## src/rtl/anubis_dec_key_buffer.sv

```systemverilog
// Anubis decryption key buffer: captures the forward key schedule,
// replays it in reverse order with theta applied to the inner keys.
module anubis_dec_key_buffer #(
  parameter int ROUNDS = 12,
  parameter int IDX_W  = 4
) (
  input  logic             clk,
  input  logic             reset,
  input  logic             wr_valid,
  input  logic [127:0]     wr_key,
  input  logic             rd_start,
  input  logic             rd_next,
  output logic [127:0]     rd_key,
  output logic             rd_valid,
  output logic [IDX_W-1:0] rd_round,
  output logic             full,
  output logic             busy
);

  typedef enum logic [1:0] {
    IDLE, FILL, READY, DRAIN
  } state_e;

  localparam logic [IDX_W-1:0] LAST = IDX_W'(ROUNDS);

  function automatic logic [7:0] xt(input logic [7:0] a);
    return {a[6:0], 1'b0} ^ (a[7] ? 8'h1d : 8'h00);
  endfunction

  // p[k][e] holds a[i][k] * h[e] for h = {01,02,04,06}
  function automatic logic [127:0] theta(input logic [127:0] a);
    logic [127:0] b;
    logic [7:0]   p [4][4];
    logic [7:0]   acc;
    b = '0;
    for (int i = 0; i < 4; i++) begin
      for (int k = 0; k < 4; k++) begin
        p[k][0] = a[127-8*(4*i+k) -: 8];
        p[k][1] = xt(p[k][0]);
        p[k][2] = xt(p[k][1]);
        p[k][3] = p[k][2] ^ p[k][1];
      end
      for (int j = 0; j < 4; j++) begin
        acc = '0;
        for (int k = 0; k < 4; k++)
          acc = acc ^ p[k][k^j];
        b[127-8*(4*i+j) -: 8] = acc;
      end
    end
    return b;
  endfunction

  state_e           state_q, state_d;
  logic [IDX_W-1:0] wr_ptr_q, wr_ptr_d;
  logic [IDX_W-1:0] rd_ptr_q, rd_ptr_d;
  logic [IDX_W-1:0] rd_round_q, rd_round_d;
  logic [127:0]     rd_key_q, rd_key_d;
  logic             rd_valid_q, rd_valid_d;
  logic             full_q, full_d;
  logic [127:0]     keys_q [ROUNDS+1];

  logic             we;
  logic [IDX_W-1:0] widx;
  logic [IDX_W-1:0] nidx;
  logic [127:0]     nkey;
  logic [127:0]     nkey_x;

  // Both READY->DRAIN and each advance load the key at nidx
  assign nidx   = (state_q == READY) ? LAST : rd_ptr_q - 1'b1;
  assign nkey   = keys_q[nidx];
  assign nkey_x = (nidx == LAST || nidx == '0) ? nkey
                                               : theta(nkey);

  always_comb begin
    state_d    = state_q;
    wr_ptr_d   = wr_ptr_q;
    rd_ptr_d   = rd_ptr_q;
    rd_round_d = rd_round_q;
    rd_key_d   = rd_key_q;
    rd_valid_d = rd_valid_q;
    full_d     = full_q;
    we         = 1'b0;
    widx       = wr_ptr_q;
    unique case (state_q)
      IDLE: begin
        if (wr_valid) begin
          we       = 1'b1;
          widx     = '0;
          wr_ptr_d = IDX_W'(1);
          state_d  = FILL;
        end
      end
      FILL: begin
        if (wr_valid) begin
          we       = 1'b1;
          wr_ptr_d = wr_ptr_q + 1'b1;
          if (wr_ptr_q == LAST) begin
            state_d = READY;
            full_d  = 1'b1;
          end
        end
      end
      READY: begin
        if (rd_start) begin
          state_d    = DRAIN;
          rd_ptr_d   = LAST;
          rd_key_d   = nkey_x;
          rd_valid_d = 1'b1;
          rd_round_d = '0;
        end
      end
      DRAIN: begin
        if (rd_next && rd_valid_q) begin
          if (rd_round_q == LAST) begin
            state_d    = IDLE;
            rd_valid_d = 1'b0;
            full_d     = 1'b0;
            wr_ptr_d   = '0;
            rd_ptr_d   = '0;
            rd_round_d = '0;
          end else begin
            rd_ptr_d   = nidx;
            rd_round_d = rd_round_q + 1'b1;
            rd_key_d   = nkey_x;
          end
        end
      end
      default: state_d = IDLE;
    endcase
  end

  always_ff @(posedge clk) begin
    if (reset) begin
      state_q    <= IDLE;
      wr_ptr_q   <= '0;
      rd_ptr_q   <= '0;
      rd_round_q <= '0;
      rd_key_q   <= '0;
      rd_valid_q <= 1'b0;
      full_q     <= 1'b0;
    end else begin
      state_q    <= state_d;
      wr_ptr_q   <= wr_ptr_d;
      rd_ptr_q   <= rd_ptr_d;
      rd_round_q <= rd_round_d;
      rd_key_q   <= rd_key_d;
      rd_valid_q <= rd_valid_d;
      full_q     <= full_d;
    end
  end

  always_ff @(posedge clk) begin
    if (we) keys_q[widx] <= wr_key;
  end

  assign rd_key   = rd_key_q;
  assign rd_valid = rd_valid_q;
  assign rd_round = rd_round_q;
  assign full     = full_q;
  assign busy     = (state_q == FILL) || (state_q == DRAIN);

endmodule

```

## config.mk

```make
export PLATFORM = asap7
export DESIGN_NAME = anubis_dec_key_buffer
export DESIGN_NICKNAME = d
export VERILOG_FILES = /design/src/rtl/anubis_dec_key_buffer.sv
export SDC_FILE = /design/constraint.sdc
export NUM_CORES = 2
export LEC_CHECK = 0
export BUFFER_PORTS_ARGS = -buffer_cell BUFx2_ASAP7_75t_R
export CAP_MARGIN = 20
export CORE_MARGIN = 2.5
export CORE_UTILIZATION = 47
export CORNER = TC
export DETAILED_ROUTE_END_ITERATION = 7
export PLACE_DENSITY = 0.65
export SETUP_SLACK_MARGIN = 2.0
export SYNTH_ARGS = -nofsm -noshare
export SYNTH_HDL_FRONTEND = slang
export SYNTH_SLANG_ARGS = --single-unit
```

## constraint.sdc

```tcl
# times in ps, capacitances in fF
create_clock -name clk -period 960 [get_ports clk]
set_input_delay 48 -clock clk [delete_from_list [all_inputs] [get_ports clk]]
set_output_delay 48 -clock clk [all_outputs]
set_load 5 [all_outputs]
```

* Yosys cells after proc, flatten, opt, wreduce, memory -nomap -nowiden
Memory sizes are Yosys's and may differ from the RTL's.
Cells that the tools add are included.
** Storage, ports and cells
- Register bits :: 144
- Bits in writable memories :: 1664
- Output and inout port bits :: 135
- Word-level logic and storage cells :: 206
- Memories :: 1
** Memories
- keys_q :: words 13, width 128, rd ports 1, clocked after memory_dff 0, write ports 1, RTL line 60 : logic [127:0] keys_q [ROUNDS+1];
** Cells by class
- $add $sub $neg :: 3
- Eq/ne operators :: 13
- Multiplexer cells :: 71
- Bitwise gates (word level) :: 96
- Reductions and logical operators :: 15
** Operators with widths (count)
- $mux 128 :: 4
- $xor 8x8->8 :: 64
- $pmux 128 s2 :: 1
- $xor 8x5->8 :: 32
- $mux 5 :: 32
- $mux 4 :: 13
- $pmux 4 s2 :: 2
- $ne 2x2->1 const B :: 7
- $eq 4x4->1 const B :: 3
- $mux 2 :: 6
- $pmux 4 s3 :: 1
- $reduce_and 5->1 :: 2
- $mux 1 :: 9
- $add 4x1->4 const B :: 2
- $pmux 2 s4 :: 1
- $reduce_and 4->1 :: 2
- $reduce_and 6->1 :: 1
- $eq 2x2->1 const B :: 2
- $logic_not 4->1 :: 1
- $pmux 1 s2 :: 2
- $reduce_bool 2->1 :: 2
- $sub 4x1->4 const B :: 1
- $reduce_and 3->1 :: 1
- $reduce_bool 3->1 :: 1
- 5 further kinds :: 6

* Longest topological paths before layout
An unclocked memory read counts as a cell.
- Word-level depth :: 15
- Gate-level depth with buffers :: 16
- Mapped depth without buffers :: 11

* Worst setup path before layout
Ideal clock, no wire load.
- Path type :: reg-to-reg
- From :: register state_q[1]
- To :: register rd_key_q[21] (netlist: rd_key[21])
- Arrival time :: 479.5 ps
- Data required time :: 939.3 ps
- Path slack :: 459.8 ps
- Cell stages (with the launch flop) :: 16
- Period minus slack after synthesis :: 500.2 ps
- Path through :: DFFHQNx1 > INVx1 > BUFx3 > AO211x2 > BUFx2 > BUFx2 > BUFx2 > OA222x2 > OA21x2 > OA222x2 > XNOR2x2 > XOR2x2 > XNOR2x2 > AO21x1 > OA21x2 > NOR2x1
** On the way
- Longest elaborated chain between the ends :: 13
** RTL lines
- start, declared :: RTL line 53 : state_e state_q, state_d;
- start signal, assigned :: RTL line 142 : state_q <= state_d;
- $eq 2x2->1 :: RTL line 69, 84
- $mux 4 :: RTL line 69 : assign nidx = (state_q == READY) ? LAST : rd_ptr_q - 1'b1;
- $mem_v2 13x128
- $mux 5 :: RTL line 27 : return {a[6:0], 1'b0} ^ (a[7] ? 8'h1d : 8'h00);
- $xor 8x5->8 (2 in a row) :: RTL line 27
- $xor 8x8->8 :: RTL line 41 : p[k][3] = p[k][2] ^ p[k][1];
- $xor 8x8->8 (2 in a row) :: RTL line 46 : acc = acc ^ p[k][k^j];
- $mux 128 :: RTL line 71 : assign nkey_x = (nidx == LAST || nidx == '0) ? nkey
- $mux 128 :: RTL line 114 : if (rd_round_q == LAST) begin
- $mux 128 :: RTL line 113 : if (rd_next && rd_valid_q) begin
- $pmux 128 s2 :: RTL line 84 : unique case (state_q)
- end signal, assigned :: RTL line 146 : rd_key_q <= rd_key_d;
- end, declared :: RTL line 57 : logic [127:0] rd_key_q, rd_key_d;
Several ways; a longest one is shown, not always the timed one. The select of a mux whose other input is x is not followed.
A chain may end at the register's enable or synchronous reset.

* Final worst setup path
- From :: register rd_ptr_q[0]
- To :: register rd_key_q[114] (netlist: rd_key[114])
** On the way
- Longest elaborated chain between the ends :: 13
** RTL lines
- start, declared :: RTL line 55 : logic [IDX_W-1:0] rd_ptr_q, rd_ptr_d;
- start signal, assigned :: RTL line 144 : rd_ptr_q <= rd_ptr_d;
- $sub 4x1->4 (*) :: RTL line 69
- $mux 4 (*) :: RTL line 69
- $mem_v2 13x128
- $xor 8x5->8 :: RTL line 27
- $mux 5 :: RTL line 27
- $xor 8x5->8 :: RTL line 27
- $xor 8x8->8 :: RTL line 41
- $xor 8x8->8 (2 in a row) :: RTL line 46
- $mux 128 (*) :: RTL line 71
- $mux 128 :: RTL line 114
- $mux 128 :: RTL line 113
- $pmux 128 s2 (*) :: RTL line 84
Every way passes the cells marked *; elsewhere a longest branch is shown, timed or not. The select of a mux whose other input is x is not followed.

==> results.toml <==
[global_route]
grt_pass1_wl_um = 51800
grt_max_degree = 122
grt_pass1_vias = 77100
grt.total_usage_pct = 12.9
grt_overflow = 0

[cells_and_area]
drive_gt1_share_pct = 30.7
fillers = 12700
diodes = 0
final_util_pct = 49.8
nets = 9340
syn_to_final_growth_pct = 5.27

[worst_hold_path]
min_path_type = "input pin to flop"
hold_depth = 4
hp-start = "wr_key[24]"

[logic_synthesis]
netlist_instances = 9294
ys_ff_latch = 1808
yosysTopAreaCellShare_pct = 41.4
synth_xor_area_share_pct = 6.04
synth_seq_area_share_pct = 41.4
synth_area_um2 = 1270
synthesis.nets = 9427
synthAdderAreaFrac_pct = 0
synthSimpleGateAreaFrac_pct = 14.6
synth_comb_area_leader = "compound AO/OA/AOI/OAI gates"
postSynthAreaPerCell_um2 = 0.137
yosysTopAreaCell = "DFFHQNx1"
synth_area_leaders = "DFFHQNx1 (41%), AO21x1 (14%), NOR2x1 (12%)"
ys.warnings.count = 1
synth-compound-area-share_pct = 31.6
synthDistinctLibCells = 38

[route]
drt-pass1-iter-count = 5
finalWirelength_um = 37000
route.detailed.drc = 0
via_per_inst = 9.21
ant_nets = 0
routedWlPerCell_um = 3.75
dr.first_iter.drc_count = 2579
via_count = 90900

[critical_path]
cp_slowest_cell = "DFFHQNx3"
cp_cell_sequence = "INVx2 -> AO21x2 -> BUFx10 -> AO221x1 -> OA21x2 -> OA222x2 -> XNOR2x2 -> XNOR2x1 -> XOR2x2 -> XNOR2x1 -> OR3x1 -> OA211x2"
worstSetupPathType = "flop to flop"
worstSetupStartpoint = "rd_ptr_q[0]"
crit_top_cell = "XNOR2x1"
cp-end-kind = "flop"
crit_family = "compound AO/OA/AOI/OAI gates"
cp_num_cells = 12
max_stage_delay_ps = 137
reg2reg_depth = 12
r2r-start = "rd_ptr_q[0]"
path_buf_inv = 2
cp.arrival_ps = 879
path_max_fanout = 77
worstPathRequired_ps = 1050
worst_setup_path_start_kind = "flop"

[clocking]
clockBufferDepth = 3
cts_made_buffers = 95
cts_tree = "built"
clk_latency_ps = 107
postCtsSetupRepairBufs = 0
clkTransAtPathRegs_ps = 17
h-tree-depth = 3
cts_sinks = 1808
cts_root_buf = "BUFx16f"

[power]
combPwrFrac_pct = 9.2
power_frac_seq_pct = 50.6
internal_power_mw = 3.98
ir_drop_mv = 2.12
p_switching_mw = 1.10
powerDensity_nw_per_um2 = 3790
swShare_pct = 21.7
pwr-share-clk_pct = 40.2
p_leak_nw = 1410

[timing]
fin_crit_ps = 789
rsz0062_at_grt = "no"
drv_slew = 90
worst_pin_slew_ps = 338
finalSetupViolations = 0
fmax_mhz = 1270
setup-tns-final_ps = 0
fin_crit_sh_pct = 82.2
finalHoldViolations = 0
skew_ps = 14.9
slew_headroom_pct = -5.63

[place]
hpwlAfterDp_um = 21900
portBuffers = 267
gp_congestion = 0.596

[floorplan]
die_w_um = 57.1
io_pins = 268
start_util_pct = 47.3
fp-row-count = 192
die_h_um = 57.1
fp.dieArea_um2 = 3260
core_area_um2 = 2700

[outcome]
outcome = "finished with violations"
violations = "max-slew violations"

[flow_run]
max_cap_violations = 0
final timing paths:
| path | slack (ps) | end |
|---|---|---|
| hold / removal | 23 | keys_q[3][24] |
| setup reg to reg | 171 | rd_key[114] |
| hold reg to reg | 60 | rd_key[26] |
| setup / recovery | 171 | rd_key[114] |
Yosys cell counts, drive strengths merged:
| cell type | number |
|---|---|
| AND2 | 249 |
| AND3 | 31 |
| AND4 | 15 |
| AND5 | 1 |
| AO21 | 2080 |
| AO211 | 9 |
| AO22 | 24 |
| AO221 | 238 |
| AO222 | 11 |
| AO31 | 21 |
| AO32 | 33 |
| AOI21 | 15 |
| AOI211 | 57 |
| AOI22 | 5 |
| AOI221 | 1 |
| BUF | 996 |
| DFFHQN | 1808 |
| INV | 164 |
| NAND2 | 28 |
| NOR2 | 1711 |
| OA21 | 297 |
| OA211 | 467 |
| OA22 | 218 |
| OA221 | 19 |
| OA222 | 122 |
| OA31 | 26 |
| OAI21 | 71 |
| OAI22 | 12 |
| OR2 | 44 |
| OR3 | 48 |
| OR4 | 2 |
| XNOR2 | 397 |
| XOR2 | 74 |
final cells by class:
type | instances | area, µm² | share of cell area [%]
Tap cell | 578 | 16.9 | 1.26
Clock inverter | 17 | 1.79 | 0.134
Sequential cell | 1808 | 527 | 39.3
Clock buffer | 157 | 53.1 | 3.96
Inverter | 164 | 7.25 | 0.540
Multi-Input combinational cell | 6326 | 667 | 49.7
Timing Repair Buffer | 812 | 68.8 | 5.12
what timing repair did:
| item | CTS | global route |
|---|---|---|
| hold buffers | 401 | 0 |
| setup endpoints to repair | 0 | 0 |
| endpoints found under the hold margin | 1673 | 0 |
| resized for setup | 0 | 0 |
cells by family after synthesis:
group           after synthesis
buf+inv                    1160
xor+xnor                    471
compound gates             3726
simple gates               2129
flops                      1808
per-stage QoR:
stage / hold slack (ps) / total power [mW] / cell area, µm² / setup WS (ps) / instances
4_1_cts: 0.186 / 5.09 / 1340 / 218 / 9858
5_1_grt: 12.7 / 5.17 / 1340 / 174 / 9862
3_5_place_dp: 58.5 / 3.08 / 1260 / 224 / 9283
2_1_floorplan: 50.2 / 3.04 / 1270 / 460 / 9294
3_3_place_gp: 56.8 / 3.08 / 1260 / 228 / 9283
6_report: 23.0 / 5.09 / 1340 / 171 / 9862
power groups by stage:
| stage | Sequential (mW) | Combinational, mW | Clock [mW] |
|---|---|---|---|
| after global placement | 2.65 | 0.428 | 0 |
| after detailed placement | 2.65 | 0.431 | 0 |
| after global routing | 2.58 | 0.486 | 2.10 |
| after floorplan | 2.64 | 0.398 | 0 |
| final | 2.58 | 0.468 | 2.04 |
| after CTS | 2.58 | 0.463 | 2.04 |
flip-flops by register name (all words and copies together) (netlist names):
signal and cells:
rd_round 4, rd_ptr_q 4, wr_ptr_q 4, state_q 2, full 1, rd_valid 1
keys_q 1664, rd_key 128
worst min-delay path, stage by stage:
cell and delay (ps):
BUFx2 15, BUFx2 18, BUFx2 32, AO21x1 29
routing by layer:
metal  vias up  wire [µm]  GRT usage, %
M7           -          0             0
M6           0         30             0
M5          27        609          1.58
M4         548       5820          5.76
M3        7071      16900          25.1
M2       51100      13600          30.6
M1       32100          -             -
cells in the final DEF (no fill, tap or decap), types with 161 or more instances in the layout:
master       n
OA22x2     218
DFFHQNx1  1806
BUFx2      687
OA211x2    467
AND2x2     249
AO221x1    238
NOR2x1    1711
AO21x1    2078
OA21x2     297
INVx1      161
XNOR2x2    300
Power figures use the tool's default switching activity.
